### src/rtl/flags_commit_ctrl_pkg.sv
// Shared definitions for the flags commit controller: status bit layout, AH packing
// and the LAHF service state type.
package flags_commit_ctrl_pkg;

    localparam int STATUS_W      = 7;
    localparam int STATUS_PF_BIT = 0;
    localparam int STATUS_AF_BIT = 1;
    localparam int STATUS_ZF_BIT = 2;
    localparam int STATUS_SF_BIT = 3;
    localparam int STATUS_CF_BIT = 4;
    localparam int STATUS_OF_BIT = 5;
    localparam int STATUS_IF_BIT = 6;

    localparam int FLAG_UPD_DF_BIT = 7;

    localparam int AH_CF_POS  = 0;
    localparam int AH_ONE_POS = 1;
    localparam int AH_PF_POS  = 2;
    localparam int AH_AF_POS  = 4;
    localparam int AH_ZF_POS  = 6;
    localparam int AH_SF_POS  = 7;

    typedef enum logic {
        IDLE      = 1'b0,
        LAHF_PEND = 1'b1
    } lahf_state_t;

    // AH = {SF, ZF, 0, AF, 0, PF, 1, CF}
    function automatic logic [7:0] pack_ah(input logic [STATUS_W-1:0] status);
        logic [7:0] ah;
        ah             = '0;
        ah[AH_CF_POS]  = status[STATUS_CF_BIT];
        ah[AH_ONE_POS] = 1'b1;
        ah[AH_PF_POS]  = status[STATUS_PF_BIT];
        ah[AH_AF_POS]  = status[STATUS_AF_BIT];
        ah[AH_ZF_POS]  = status[STATUS_ZF_BIT];
        ah[AH_SF_POS]  = status[STATUS_SF_BIT];
        return ah;
    endfunction

endpackage

### src/rtl/flags_commit_ctrl_rr_arbiter.sv
// N-way round-robin arbiter: combinational one-hot grant, search starting at ptr.
module rr_arbiter #(
    parameter int N    = 3,
    parameter int IW   = $clog2(N)
) (
    input  logic [N-1:0]  valid,
    input  logic [IW-1:0] ptr,
    input  logic          enable,
    output logic [N-1:0]  grant,
    output logic [IW-1:0] index
);

    always_comb begin
        logic found;
        int   cand;
        grant = '0;
        index = '0;
        found = 1'b0;
        cand  = 0;
        for (int off = 0; off < N; off++) begin
            cand = (int'(ptr) + off) % N;
            if (enable && !found && valid[cand]) begin
                found       = 1'b1;
                grant[cand] = 1'b1;
                index       = IW'(cand);
            end
        end
    end

endmodule

### src/rtl/flags_commit_ctrl.sv
// Architectural status register with round-robin masked updates and LAHF service.
// Optional DF register is built when FLAGS_COMMIT_DF_EN is defined.
module flags_commit_ctrl
    import flags_commit_ctrl_pkg::*;
#(
    parameter int         N_REQ        = 3,
    parameter logic [6:0] STATUS_RESET = 7'h00,
    localparam int        IDX_W        = $clog2(N_REQ)
) (
    input  logic                 clk,
    input  logic                 rst,
    input  logic                 stall,
    input  logic [N_REQ-1:0]     req_valid,
    input  logic [8*N_REQ-1:0]   req_mask,
    input  logic [8*N_REQ-1:0]   req_value,
    output logic [N_REQ-1:0]     req_ready,
    input  logic                 lahf_req,
    output logic                 ah_valid,
    output logic [7:0]           ah_out,
    output logic [6:0]           status_out,
    output logic                 df_out,
    output logic                 commit_valid,
    output logic [IDX_W-1:0]     commit_src
);

    logic [7:0]       mask_arr  [N_REQ];
    logic [7:0]       value_arr [N_REQ];
    logic [N_REQ-1:0] grant;
    logic [IDX_W-1:0] grant_idx;
    logic             handshake;
    logic [7:0]       sel_mask;
    logic [7:0]       sel_value;

    logic [6:0]       status_reg, status_next;
    logic [IDX_W-1:0] rr_ptr_reg, rr_ptr_next;
    logic             commit_valid_reg;
    logic [IDX_W-1:0] commit_src_reg;
    logic             ah_valid_reg;
    logic [7:0]       ah_out_reg;
    lahf_state_t      state_reg;

    genvar gi;
    generate
        for (gi = 0; gi < N_REQ; gi++) begin : g_slice
            assign mask_arr[gi]  = req_mask[8*gi +: 8];
            assign value_arr[gi] = req_value[8*gi +: 8];
        end
    endgenerate

    // Reset also gates the grant so no handshake is offered while in reset.
    rr_arbiter #(.N(N_REQ), .IW(IDX_W)) u_arb (
        .valid  (req_valid),
        .ptr    (rr_ptr_reg),
        .enable (!stall && !rst),
        .grant  (grant),
        .index  (grant_idx)
    );

    assign req_ready   = grant;
    assign handshake   = |grant;
    assign sel_mask    = mask_arr[grant_idx];
    assign sel_value   = value_arr[grant_idx];
    assign rr_ptr_next = (grant_idx == IDX_W'(N_REQ - 1)) ? '0 : grant_idx + IDX_W'(1);

    // Post-commit view, also used for the LAHF bypass.
    assign status_next = handshake
        ? ((status_reg & ~sel_mask[6:0]) | (sel_value[6:0] & sel_mask[6:0]))
        : status_reg;

    always_ff @(posedge clk or posedge rst) begin
        if (rst) begin
            state_reg        <= IDLE;
            status_reg       <= STATUS_RESET;
            rr_ptr_reg       <= '0;
            commit_valid_reg <= 1'b0;
            commit_src_reg   <= '0;
            ah_valid_reg     <= 1'b0;
            ah_out_reg       <= '0;
        end else begin
            commit_valid_reg <= handshake;
            ah_valid_reg     <= 1'b0;
            if (handshake) begin
                status_reg     <= status_next;
                rr_ptr_reg     <= rr_ptr_next;
                commit_src_reg <= grant_idx;
            end
            case (state_reg)
                IDLE: begin
                    if (lahf_req) begin
                        if (stall) begin
                            state_reg <= LAHF_PEND;
                        end else begin
                            ah_valid_reg <= 1'b1;
                            ah_out_reg   <= pack_ah(status_next);
                        end
                    end
                end
                LAHF_PEND: begin
                    if (!stall) begin
                        ah_valid_reg <= 1'b1;
                        ah_out_reg   <= pack_ah(status_next);
                        state_reg    <= IDLE;
                    end
                end
                default: state_reg <= IDLE;
            endcase
        end
    end

`ifdef FLAGS_COMMIT_DF_EN
    logic df_reg;

    always_ff @(posedge clk or posedge rst) begin
        if (rst) begin
            df_reg <= 1'b0;
        end else if (handshake && sel_mask[FLAG_UPD_DF_BIT]) begin
            df_reg <= sel_value[FLAG_UPD_DF_BIT];
        end
    end

    assign df_out = df_reg;
`else
    assign df_out = 1'b0;
`endif

    assign status_out   = status_reg;
    assign commit_valid = commit_valid_reg;
    assign commit_src   = commit_src_reg;
    assign ah_valid     = ah_valid_reg;
    assign ah_out       = ah_out_reg;

endmodule
### config.mk
export PLATFORM = asap7
export DESIGN_NAME = flags_commit_ctrl
export DESIGN_NICKNAME = d
export VERILOG_FILES = /design/src/rtl/flags_commit_ctrl_pkg.sv /design/src/rtl/flags_commit_ctrl_rr_arbiter.sv /design/src/rtl/flags_commit_ctrl.sv
export SDC_FILE = /design/constraint.sdc
export NUM_CORES = 1
export LEC_CHECK = 0
export BUFFER_PORTS_ARGS = -buffer_cell BUFx2_ASAP7_75t_R
export CAP_MARGIN = 25
export CORE_ASPECT_RATIO = 0.8
export CORE_MARGIN = 1
export CORE_UTILIZATION = 52
export CORNER = BC
export CTS_CLUSTER_SIZE = 14
export DETAILED_ROUTE_END_ITERATION = 8
export GPL_TIMING_DRIVEN = 0
export PLACE_DENSITY = 0.95
export SKIP_CTS_REPAIR_TIMING = 1
export SYNTH_ARGS = -nofsm -noshare
export SYNTH_HDL_FRONTEND = slang
export SYNTH_SLANG_ARGS = --single-unit
### constraint.sdc
# times in ps, capacitances in fF
create_clock -name clk -period 400 [get_ports clk]
set_input_delay 60 -clock clk [delete_from_list [all_inputs] [get_ports clk]]
set_output_delay 60 -clock clk [all_outputs]
set_load 1 [all_outputs]
# Yosys cells after proc, flatten, opt, wreduce, memory -nomap -nowiden
# Index checks and enable logic that the tools add are counted.
[word_totals] register_bits=22 inputBits=55 out_inout_bits=23 word_cells=84
[op_classes] add_sub_neg=3 div_mod_pow=3 magnitude_cmp=7 eq_ne=2 n_mux=40 n_bitwise=8 reduce_logical=14
[ops] op="greater-or-equal comparator 32 x 1 -> 1 bit, second input constant" count=3
[ops] op="less-than comparator 32 x 4 -> 1 bit, second input constant" count=3
[ops] op="remainder unit 32 x 3 -> 32 bit, second input constant" count=2
[ops] op="binary-select mux 8 bit (select 2 bit)" count=2
[ops] op="remainder unit 3 x 3 -> 32 bit, second input constant" count=1
[ops] op="2-to-1 mux 7 bit" count=4
[ops] op="2-to-1 mux 8 bit" count=2
[ops] op="one-hot mux 8 bit (2 select lines)" count=1
[ops] op="2-to-1 mux 1 bit" count=15
[ops] op="AND 7 bit" count=2
[ops] op="logical AND 1 bit" count=9
[ops] op="2-to-1 mux 3 bit" count=3
[ops] op="2-to-1 mux 2 bit" count=4
[ops] op="NOT 7 bit" count=1
[ops] op="OR 7 bit" count=1
[ops] op="binary-select mux 1 bit (select 2 bit)" count=3
[ops] op="demux 1 bit (select 2 bit)" count=3
[ops] op="OR 3 bit" count=2
[ops] op="2-to-1 mux 5 bit" count=1
[ops] op="zero test 1 bit" count=4
[ops] op="one-hot mux 1 bit (2 select lines)" count=2
[ops] op="adder 2 x 1 -> 3 bit, second input constant" count=1
[ops] op="adder 2 x 2 -> 3 bit, second input constant" count=1
[ops] op="greater-or-equal comparator 3 bit, second input constant" count=1
[ops] op="other kinds (6)" count=6

# Longest topological paths before layout
# Gate-level depths: netlist of run 1.
[logic_depth] ltp_word=25 depth_mapped=9 ltp_nobuf=8

# By module
# From an unflattened synthesis of run 1, not the netlist that was laid out.
[unflattened] cells_unflattened=172 area_unflattened_um2=21.564
[by_module_without_submodules] module="flags_commit_ctrl" n_inst=1 cells_per_inst=156 area_per_inst_um2=20.135 seq_area_each_um2=7.582
[by_module_without_submodules] module="rr_arbiter" n_inst=1 cells_per_inst=16 area_per_inst_um2=1.429 seq_area_each_um2=0.000

# Worst setup path before layout of run 1
# No wires, ideal clock.
[synth_path] path_type="input -> output" startpoint="input port req_valid[0]" endpoint="output port req_ready[1]" arrival_time_ps=161.2 path_slack_ps=178.8 stages=7 path_cell_list="INVx1 > OA21x2 > AND2x4 > OAI21x1 > INVx4 > BUFx3 > BUFx2"
[synth_via] elab_chain_cells=13 word_cells_on_any_way=23
[synth_rtl] element="start: declaration" line_no="flags_commit_ctrl.sv:13" rtl="input logic [N_REQ-1:0] req_valid,"
[synth_rtl] element="binary-select mux 1 bit (select 2 bit)" line_no="flags_commit_ctrl_rr_arbiter.sv:22" rtl="if (enable && !found && valid[cand]) begin"
[synth_rtl] element="2-to-1 mux 1 bit (not written as such) (2 in series)" line_no="flags_commit_ctrl_rr_arbiter.sv:22"
[synth_rtl] element="logical AND 1 bit" line_no="flags_commit_ctrl_rr_arbiter.sv:22"
[synth_rtl] element="2-to-1 mux 1 bit" line_no="flags_commit_ctrl_rr_arbiter.sv:22"
[synth_rtl] element="zero test 1 bit" line_no="flags_commit_ctrl_rr_arbiter.sv:22"
[synth_rtl] element="logical AND 1 bit (2 in series)" line_no="flags_commit_ctrl_rr_arbiter.sv:22"
[synth_rtl] element="2-to-1 mux 1 bit" line_no="flags_commit_ctrl_rr_arbiter.sv:22"
[synth_rtl] element="zero test 1 bit" line_no="flags_commit_ctrl_rr_arbiter.sv:22"
[synth_rtl] element="logical AND 1 bit (2 in series)" line_no="flags_commit_ctrl_rr_arbiter.sv:22"
[synth_rtl] element="2-to-1 mux 3 bit *" line_no="flags_commit_ctrl_rr_arbiter.sv:22"
[synth_rtl] element="end: declaration" line_no="flags_commit_ctrl.sv:16" rtl="output logic [N_REQ-1:0] req_ready,"
# Every way passes the cells marked *; elsewhere a longest branch is shown, timed or not. The select of a mux whose other input is x is not followed.

# Final worst setup path of run 1
[layout_path] startpoint="register rr_ptr_reg[1]" endpoint="output port req_ready[1]"
[layout_via] elab_chain_cells=14 word_cells_on_any_way=43
[layout_rtl] element="start: declaration" line_no="flags_commit_ctrl.sv:35" rtl="logic [IDX_W-1:0] rr_ptr_reg, rr_ptr_next;"
[layout_rtl] element="start signal: assignment" line_no="flags_commit_ctrl.sv:84" rtl="rr_ptr_reg <= rr_ptr_next;"
[layout_rtl] element="branches (longest 13 deep; another with remainder unit 32 x 3 -> 32 bit)"
[layout_rtl] element="2-to-1 mux 3 bit *" line_no="flags_commit_ctrl_rr_arbiter.sv:22"
# Every way passes the cells marked *. The select of a mux whose other input is x is not followed.

==> metrics.txt, run 1 <==
Rows=20; part of the Yosys area used for sequential elements=about a third; crit path kind=flip-flop to output port; average size of a mapped cell=0.124 um2; antenna viol nets, final=0; Lkg Pwr=about 15 nW; Critical Path Fanout Max=10; fmax=~3.6 GHz; setup_tns=0 ps; WP data arrival=220 ps; Final min period=about 280 ps; most common cell after layout, fill and taps aside=BUFx2; io pins=78; Area contributors post-synth=DFFASRHQNx1, INVx1, NOR2x1; overall power consumption=0.348 mW; total number of yosys warnings=1; status=completed; M4 routed WL=69 um; cell type with the largest total area after synthesis=DFFASRHQNx1; Setup-failing EPs final=0; top_reg_cell synth=DFFASRHQNx1; vias in the first global route=between 1.5k and 2k; CTS Buffer Depth=2; design area=approximately 28 um2; CP startpoint kind=flip-flop; first-pass GRT wire length=roughly 780 um; share of cells above drive strength 1=just under 50%; CTS buffer count=3; Worst EP required=340 ps; TritonRoute pass-1 iters=3; M3 routed WL=around 230 um; Initial Util=a little under three fifths; die height=7.67 um; Worst-Margin Slew=roughly 120 ps; Syn Std Cell Area=approximately 21 um2; Max Cap Viol=0; slowest CP cell=DFFASRHQNx1; Critical Path End Type=output port; total gr overflow=0; CTS clk-pin slew, worst paths=around 24 ps; crit path cell chain=OA21x2 -> AND2x4 -> OAI21x1 -> INVx4 -> BUFx3 -> BUFx2 -> BUFx2; CTS tree=built; Slew headroom=63.5%; peak supply drop=between 0.003 and 0.004 V; DR vias/cell=around 6; most frequent CP cell=BUFx2; Sink Count=19; Syn Inst Count=between 150 and 200; GP Congestion=between 0.5 and 0.6; most frequent cells in the layout=BUFx2, INVx1, DFFASRHQNx1, TIEHIx1, NOR2x1; IO buf count=68; Worst Hold Class=input pin to flip-flop; Final Max Slew Viols=0; max FFs per register=7; Area after DPL=roughly 28 um2; PwrDens=between 10000 and 15000 nW/um2; clock root cell=BUFx2; dpl hpwl=about 400 um; Hold Fails Final Rpt=0; RSZ-0062 raised after global routing=false; synth unique cells=28; WL M2=between 150 and 200 um; largest net degree at the start of global routing=20; Wirelength per Cell=approximately 1.6 um; ys async rst share=100%; n_diodes=0; CORE AREA=37.9 um2; via count=1775; Nets=approximately 320; post-layout util=between 70% and 80%; Tcrit/Tclk final=70.0%; global router's overall resource usage=about 9%; DRT iter0 DRCs=26; DRC errors left=0; Synth-to-Final Area Change=34.9%; synthesized flop and latch total=19; final wirelength=around 490 um; top-area cell type share of the netlist area=approximately a third; total die area=roughly 70 um2; Layout Skew=2.14 ps; die width=9.09 um; Clock Latency Late Sink=approximately 34 ps; CTS H-Tree Depth=1; slowest stage delay, CP=slightly above 60 ps
cell families (layout without fill, tap and decap cells):
group                  Yosys count  count (layout)  synth area share, %
buffers and inverters           51             123                 15.2
flip-flops                      19              19                 34.4
AO/OA/AOI/OAI                   58              58                 33.3
AND/OR/NAND/NOR                 39              39                 16.7
other                            2              22                0.418
layer usage:
metal | up-vias | track usage (%) | part of all wire, %
M7 | - | 0 | 0
M6 | 0 | 0 | 0
M5 | 0 | 4.09 | 7.5
M4 | 36 | 4.35 | 14
M3 | 122 | 17.6 | 46
M2 | 898 | 18.2 | 32
M1 | 719 | - | -
worst paths after layout:
check / cells past startpoint / from / endpoint / slack (ps)
hold reg to reg: 1 / ah_out[1]$_DFFE_PP0P_ / ah_out[1]$_DFFE_PP0P_ / 38
hold / removal: 2 / stall / state_reg$_DFF_PP0_ / 37
min in group asynchronous: 2 / rst / state_reg$_DFF_PP0_ / 51
setup / recovery: 7 / rr_ptr_reg[1]$_DFFE_PP0P_ / req_ready[1] / 120
setup reg to reg: 9 / rr_ptr_reg[1]$_DFFE_PP0P_ / ah_out[2]$_DFFE_PP0P_ / 178
max in group asynchronous: 2 / rst / ah_out[1]$_DFFE_PP0P_ / 327
critical path, delay by kind of cell (launching register included):
kind	cells	cell delay, ps
and+or+nand+nor	1	14
AOI/OAI and AO/OA	2	38
buffers and inverters	4	69
DFF	1	62
Yosys cell counts, types with 5 or more instances:
cell type    count
BUFx2            7
NOR2x1          16
AO21x1          12
DFFASRHQNx1     19
OA22x2           8
AND2x2          10
OR3x1            9
AOI221x1         5
INVx1           35
AOI21x1          5
OA21x2          13
AO32x1           5
power breakdown:
| part | total, mW | switching, mW | internal (mW) | leakage [nW] |
|---|---|---|---|---|
| Combinational | 0.186 | 0.0800 | 0.106 | 12.2 |
| Clock | 0.0360 | 0.0226 | 0.0134 | 0.174 |
| Sequential | 0.126 | 0.0193 | 0.107 | 2.20 |
cell type report:
cell class,count,area (um2)
multi-input combinational,97,10.4
fill,209,9.71
sequential,19,7.20
timing repair buffer,68,4.96
inverter,38,1.79
buffer,13,1.39
tap,40,1.17
tie,22,0.962
clock buffer,4,0.292
stage by stage:
step / hold WS [ps] / worst slack [ps] / std cells
6_report: 37.0 / 120 / 301
4_1_cts: 37.3 / 121 / 301
5_1_grt: 37.0 / 113 / 301
2_1_floorplan: 36.0 / 179 / 189
3_5_place_dp: 37.8 / 142 / 297
3_3_place_gp: 37.3 / 144 / 297
No activity file was read; power rests on OpenSTA's default activity.
==> run 2: changes to the inputs <==
--- a/config.mk
+++ b/config.mk
@@ -5,16 +5,17 @@
 export SDC_FILE = /design/constraint.sdc
 export NUM_CORES = 1
 export LEC_CHECK = 0
+export ABC_AREA = 1
 export BUFFER_PORTS_ARGS = -buffer_cell BUFx2_ASAP7_75t_R
 export CAP_MARGIN = 25
 export CORE_ASPECT_RATIO = 0.8
 export CORE_MARGIN = 1
-export CORE_UTILIZATION = 52
+export CORE_UTILIZATION = 47
 export CORNER = BC
 export CTS_CLUSTER_SIZE = 14
 export DETAILED_ROUTE_END_ITERATION = 8
 export GPL_TIMING_DRIVEN = 0
-export PLACE_DENSITY = 0.95
+export PLACE_DENSITY = 0.9
 export SKIP_CTS_REPAIR_TIMING = 1
 export SYNTH_ARGS = -nofsm -noshare
 export SYNTH_HDL_FRONTEND = slang
==> constraint.sdc (replaced) <==
# times in ps, capacitances in fF
create_clock -name clk -period 249 [get_ports clk]
set_input_delay 37.35 -clock clk [delete_from_list [all_inputs] [get_ports clk]]
set_output_delay 37.35 -clock clk [all_outputs]
set_load 1 [all_outputs]
==> run 2 against run 1 <==
  * The flow now finishes with violations (setup timing)
  * Core utilization fell by 3.0 points
  * Register-to-register slack lost 220 ps
  * Synthesized cell count increased by 37%
  * Clock power is 54% higher
  * Final cell count up 39%
  * Die area grew 35%
  * Non-clock buffer count rose by 43
  * Critical path depth is 5 higher
==> metrics.txt, run 2 <==
ys async rst share=100% (unchanged); crit path cell chain=BUFx3 -> INVx4 -> NAND3x2 -> NAND2x2 -> NOR2x1 -> NAND2x2 -> NOR2x2 -> AOI21x1 -> NAND2x2 -> BUFx6f -> BUFx6f -> BUFx6f; fraction of synthesized cell area in xor and xnor cells=0.579% (+0.58 points); Lkg Pwr=27.0 nW (+86%); Worst Hold Class=input pin to flip-flop; worst setup margin=-41.0 ps (-161 ps); CTS buffer count=3 (unchanged); average size of a mapped cell=0.119 um2 (-3.4%); part of the Yosys area used for sequential elements=26.0% (-8.5 points); largest net degree at the start of global routing=20 (unchanged); Comb power frac=78.0% (+25 points); R2R Setup Slk=-38 ps (-216 ps); IO buf count=68 (unchanged); CTS Buffer Depth=2 (unchanged); Tcrit/Tclk final=116%; largest family of logic cells by synthesized area=simple AND/OR/NAND/NOR gates; WP buf/inv=5 (+1); DRT iter0 DRCs=28 (+7.7%); peak supply drop=0.00604 V (+77%); Area contributors post-synth=DFFASRHQNx1, OAI21x1, NOR2x1; io pins=78 (unchanged); Area after DPL=35.3 um2 (+26%); Worst EP required=212 ps (-128 ps); Compound-Gate Fraction of Synth Area=29.2% (-4.0 points); global router's overall resource usage=7.62% (-1.3 points); most common cell after layout, fill and taps aside=BUFx2; most frequent cells in the layout=BUFx2, INVx1, BUFx3, OAI21x1, NOR2x1; Setup-failing EPs final=18 (+18); vias in the first global route=2139 (+20%); Max Cap Viol=0 (unchanged); CP startpoint kind=flip-flop; final wirelength=668 um (+36%); Worst-Margin Slew=116 ps (-0.716 ps); Wirelength per Cell=1.60 um (-2.0%); clock share of power=4.8% (-5.5 points); die width=10.6 um (+16%); crit path kind=flip-flop to output port; synth unique cells=26 (-7.1%); Adder-Cell Fraction of Synth Area=0% (unchanged); dpl cells=370 (+25%); DRC errors left=0 (unchanged); slowest CP cell=DFFASRHQNx1; TritonRoute pass-1 iters=3 (unchanged); Int Pwr=0.599 mW (+160%); clock root cell=BUFx2; total gr overflow=0 (unchanged); total die area=93.9 um2 (+35%); synthesized flop and latch total=19 (unchanged); Sequential Power Share=17.2% (-19 points); status=finished, violations left; WL M2=228 um (+43%); Nets=424 (+34%); RSZ-0062 raised after global routing=true; Final min period=just under 300 ps; first-pass GRT wire length=929 um (+19%); CTS H-Tree Depth=1 (unchanged); Clock Latency Late Sink=33 ps (about the same); Syn Std Cell Area=27.7 um2 (+33%); CTS tree=built; design area=41.1 um2 (+46%); antenna viol nets, final=0 (unchanged); Final Max Slew Viols=0 (unchanged); failing checks=setup timing; Layout Skew=2.36 ps (+0.220 ps); slowest stage delay, CP=55 ps (-7 ps); uppermost layer routed=M5; switching share of total power=47.8% (+13 points); simple-gate share of the synthesized area=30.5% (+14 points); top-area cell type share of the netlist area=26.0% (-8.5 points); share of cells above drive strength 1=48.1% (-0.56 points); post-layout util=71.3% (-3.0 points); top_reg_cell synth=DFFASRHQNx1; CTS clk-pin slew, worst paths=23 ps (about the same); fmax=between 3 and 4 GHz; switching power=0.549 mW (+350%); n_diodes=0 (unchanged); DR vias/cell=5.72 (-3.0%); crit-path leading delay family=simple AND/OR/NAND/NOR gates; setup_tns=-585 ps (-585 ps); Syn Inst Count=232 (+37%); total number of yosys warnings=1 (unchanged); Initial Util=48.1% (-7.0 points); die height=8.87 um (+16%); Critical Path End Type=output port; M3 routed WL=331 um (+47%); cell type with the largest total area after synthesis=DFFASRHQNx1; Slew headroom=63.7% (+0.22 points); fin cells=418 (+39%); overall power consumption=1.15 mW (+230%); dpl hpwl=504 um (+25%); CORE AREA=57.6 um2 (+52%); top-count cell post-synth=INVx1; Synth-to-Final Area Change=48.2%; Sink Count=19 (unchanged); Hold Fails Final Rpt=0 (unchanged); max FFs per register=7 (unchanged); Rows=25 (+25%); M4 routed WL=80 um (+16%); most instantiated cells after synthesis=INVx1, OAI21x1, NOR2x1, DFFASRHQNx1, NAND2x1; WP data arrival=253 ps (+32 ps); PwrDens=27900 nW/um2 (+130%); via count=2390 (+35%); GP Congestion=0.509 (-1.9%); Critical Path Fanout Max=4 (-6)
## run 2: changes by cell type after synthesis, moves of 9 or more
cell / previous run / this run
OA21x2: 13 / 4
NAND2x1: 2 / 19
OR3x1: 9 / 0
OAI21x1: 3 / 28
NOR2x1: 16 / 25
INVx1: 35 / 45
AOI21x1: 5 / 18
## run 2: cell type report
cell class,instances,area (um2)
tie cells,22,0.962
plain buffers,12,1.74
multi-input cells,149,17.9
clock buffers,4,0.292
flip-flops and latches,19,7.20
fillers,296,16.5
well taps,50,1.46
repair buffers,112,9.20
inverters,50,2.36
## run 2: cell families after synthesis
kind of cell / Yosys count
other cells: 2
simple gates: 78
compound gates: 70
buf+inv: 62
xor+xnor: 1
flops: 19
## run 2: path summary, 6_finish.rpt
check | depth (start not counted) | to | startpoint
max | 12 | req_ready[1] | rr_ptr_reg[0]$_DFFE_PP0P_
min | 2 | state_reg$_DFF_PP0_ | stall
max reg2reg | 15 | ah_out[7]$_DFFE_PP0P_ | rr_ptr_reg[1]$_DFFE_PP0P_
min reg2reg | 1 | ah_out[1]$_DFFE_PP0P_ | ah_out[1]$_DFFE_PP0P_
max in group asynchronous | 2 | ah_out[0]$_DFFE_PP0P_ | rst
min in group asynchronous | 2 | status_out[2]$_DFFE_PP0P_ | rst
## run 2: through the flow
stage / setup slack [ps] / hold slack (ps)
4_1_cts: -79.5 / 14.3
2_1_floorplan: -33.7 / 36.0
5_1_grt: -50.1 / 13.3
3_5_place_dp: -53.0 / 38.2
3_3_place_gp: -48.2 / 37.4
6_report: -41.0 / 14.2
## run 2: power by group through the flow
| stage | logic [mW] | registers, mW | clock network [mW] |
|---|---|---|---|
| 2_1_floorplan | 0.577 | 0.201 | 0 |
| 3_3_place_gp | 0.685 | 0.203 | 0 |
| 3_5_place_dp | 0.694 | 0.204 | 0 |
| 4_1_cts | 0.695 | 0.200 | 0.0558 |
| 5_1_grt | 0.934 | 0.199 | 0.0593 |
| 6_report | 0.895 | 0.197 | 0.0555 |
## run 2: worst reg2reg max path, delay by kind of cell (launching register included)
kind	cells	stage delay [ps]
buffers and inverters	4	66
AOI/OAI and AO/OA	2	21
xor gates and xnor gates	1	34
and+or+nand+nor	8	109
DFF	1	45
## run 2: per-layer routing
layer	GRT usage [%]	vias up
M7	0	-
M3	15.2	147
M2	16.9	1240
M5	1.83	0
M1	-	969
M6	0	0
M4	3.08	34
==> run 3: changes to the inputs <==
--- a/config.mk
+++ b/config.mk
@@ -5,17 +5,16 @@
 export SDC_FILE = /design/constraint.sdc
 export NUM_CORES = 1
 export LEC_CHECK = 0
-export ABC_AREA = 1
 export BUFFER_PORTS_ARGS = -buffer_cell BUFx2_ASAP7_75t_R
 export CAP_MARGIN = 25
 export CORE_ASPECT_RATIO = 0.8
 export CORE_MARGIN = 1
-export CORE_UTILIZATION = 47
+export CORE_UTILIZATION = 43
 export CORNER = BC
 export CTS_CLUSTER_SIZE = 14
 export DETAILED_ROUTE_END_ITERATION = 8
 export GPL_TIMING_DRIVEN = 0
-export PLACE_DENSITY = 0.9
+export PLACE_DENSITY = 0.88
 export SKIP_CTS_REPAIR_TIMING = 1
 export SYNTH_ARGS = -nofsm -noshare
 export SYNTH_HDL_FRONTEND = slang
==> run 3 against run 2 <==
  * The flow now finishes without violations
  * Sequential share of layout area increased by 7.6 points
  * Count of clock-buffer cells in the layout unchanged
  * Global-route usage decreased by 0.16 points
  * Critical path type unchanged
  * Critical endpoint is now req_ready[2]
==> metrics.txt, run 3 (synthesis gave the netlist of run 1 again) <==
Hold Crit Start=stall; via count=1787 (-25%); fin cells=309 (-26%); CTS tree=built; Final min period=242 ps (-48.1 ps); crit path from=rr_ptr_reg[1]$_DFFE_PP0P_; most frequent cells in the layout=BUFx2, INVx1, DFFASRHQNx1, TIEHIx1, NOR2x1; worst setup margin=7.16 ps (+48.1 ps); Critical Path End Type=output port; CORE AREA=45.9 um2 (-20%); GP Congestion=0.523 (+2.9%); Hold Fails Final Rpt=0 (unchanged); CTS clk-pin slew, worst paths=25 ps (+2 ps); most common cell after layout, fill and taps aside=BUFx2; final wirelength=478 um (-28%); Worst EP required=212 ps (about the same); die height=8.24 um (-7.1%); WL M2=186 um (-18%); total gr overflow=0 (unchanged); WP data arrival=204 ps (-48 ps); DR vias/cell=5.78 (+1.1%); Critical Path Fanout Max=10 (+6); CTS Buffer Depth=2 (unchanged); dpl cells=301 (-19%); final hold slack=14.0 ps (-0.230 ps); Slew headroom=61.4% (-2.3 points); n_diodes=0 (unchanged); Sink Count=19 (unchanged); status=completed; clock root cell=BUFx2; Clock Latency Late Sink=34 ps (about the same); Final Max Slew Viols=0 (unchanged); DRC errors left=0 (unchanged); Sequential Power Share=35.0% (+18 points); crit path kind=flip-flop to output port; switching share of total power=34.4% (-13 points); share of cells above drive strength 1=49.4% (+1.3 points); overall power consumption=0.571 mW (-50%); first-pass GRT wire length=770 um (-17%); Worst Hold Class=input pin to flip-flop; Lkg Pwr=15.0 nW (-44%); clock share of power=10.1% (+5.3 points); switching power=0.197 mW (-64%); total die area=80.7 um2 (-14%); fmax=4.14 GHz (+20%); largest net degree at the start of global routing=20 (unchanged); peak supply drop=0.00532 V (-12%); vias in the first global route=1656 (-23%); Initial Util=45.6% (-2.5 points); dpl hpwl=389 um (-23%); RSZ-0062 raised after global routing=false; Int Pwr=0.374 mW (-37%); TritonRoute pass-1 iters=2 (-1); CTS H-Tree Depth=1 (unchanged); Nets=321 (-24%); DRT iter0 DRCs=24 (-14%); Layout Skew=2.44 ps (+0.0873 ps); CTS buffer count=3 (unchanged); setup slack at placement=32.0 ps (+85.0 ps); antenna viol nets, final=0 (unchanged); Rows=22 (-12%); PwrDens=19900 nW/um2 (-29%); Worst-Margin Slew=123 ps (+7.40 ps); Wirelength per Cell=1.55 um (-3.2%); M3 routed WL=197 um (-40%); Comb power frac=54.9% (-23 points); Synth-to-Final Area Change=37.1%; max FFs per register=7 (unchanged); IO buf count=68 (unchanged); Reg2Reg Launch Point=rr_ptr_reg[1]$_DFFE_PP0P_; Max Cap Viol=0 (unchanged); die width=9.80 um (-7.5%); Setup-failing EPs final=0 (-18); io pins=78 (unchanged); CP startpoint kind=flip-flop; global router's overall resource usage=7.46% (-0.16 points); Tcrit/Tclk final=97.1% (-19 points); M4 routed WL=58 um (-28%)
==> run 3: layer usage <==
| layer | share of wire (%) | global-route usage, % | up-vias |
|---|---|---|---|
| M1 | - | - | 727 |
| M6 | 0 | 0 | 0 |
| M3 | 41 | 13.0 | 123 |
| M4 | 12 | 4.27 | 38 |
| M5 | 7.5 | 2.84 | 0 |
| M7 | 0 | 0 | - |
| M2 | 39 | 16.7 | 899 |
==> run 3: final cells by class <==
class                      instances  area [um2]
multi-input combinational         97        10.4
inverter                          38        1.79
buffer                            12        1.30
tie                               22       0.962
tap                               44        1.28
clock buffer                       4       0.292
timing repair buffer              73        5.39
sequential                        19        7.20
fill                             267        17.2
==> run 3: power by group through the flow <==
stage          Clock [mW]  Combinational (mW)  Sequential (mW)
5_1_grt            0.0604               0.328            0.202
3_3_place_gp            0               0.295            0.207
3_5_place_dp            0               0.298            0.207
6_report           0.0576               0.313            0.200
4_1_cts            0.0578               0.298            0.204
2_1_floorplan           0               0.216            0.203
==> run 3: stage by stage <==
| stage | setup TNS, ps | cell area (um2) | util (%) |
|---|---|---|---|
| after global routing | 0 | 28.7 | 62.5 |
| after CTS | -8.46 | 28.3 | 61.7 |
| after global placement | 0 | 28.0 | 61.1 |
| after floorplan | 0 | 21.8 | - |
| final | 0 | 28.7 | 62.5 |
| after detailed placement | 0 | 28.0 | 61.1 |
==> run 3: path summary, 6_finish.rpt <==
| check | to | slack (ps) | cells past startpoint |
|---|---|---|---|
| max | req_ready[2] | 7 | 8 |
| max in group asynchronous | status_out[5]$_DFFE_PP0P_ | 196 | 2 |
| min | state_reg$_DFF_PP0_ | 14 | 2 |
| min in group asynchronous | state_reg$_DFF_PP0_ | 31 | 2 |
| min reg2reg | ah_out[1]$_DFFE_PP0P_ | 38 | 1 |
| max reg2reg | status_out[1]$_DFFE_PP0P_ | 29 | 8 |
==> run 3: worst max-delay path: stages (launching register included) <==
cell,delay (ps)
DFFASRHQNx1,52
BUFx3,19
INVx3,5
OR3x1,20
AO21x1,17
BUFx6f,15
INVx5,9
BUFx6f,16
BUFx2,14
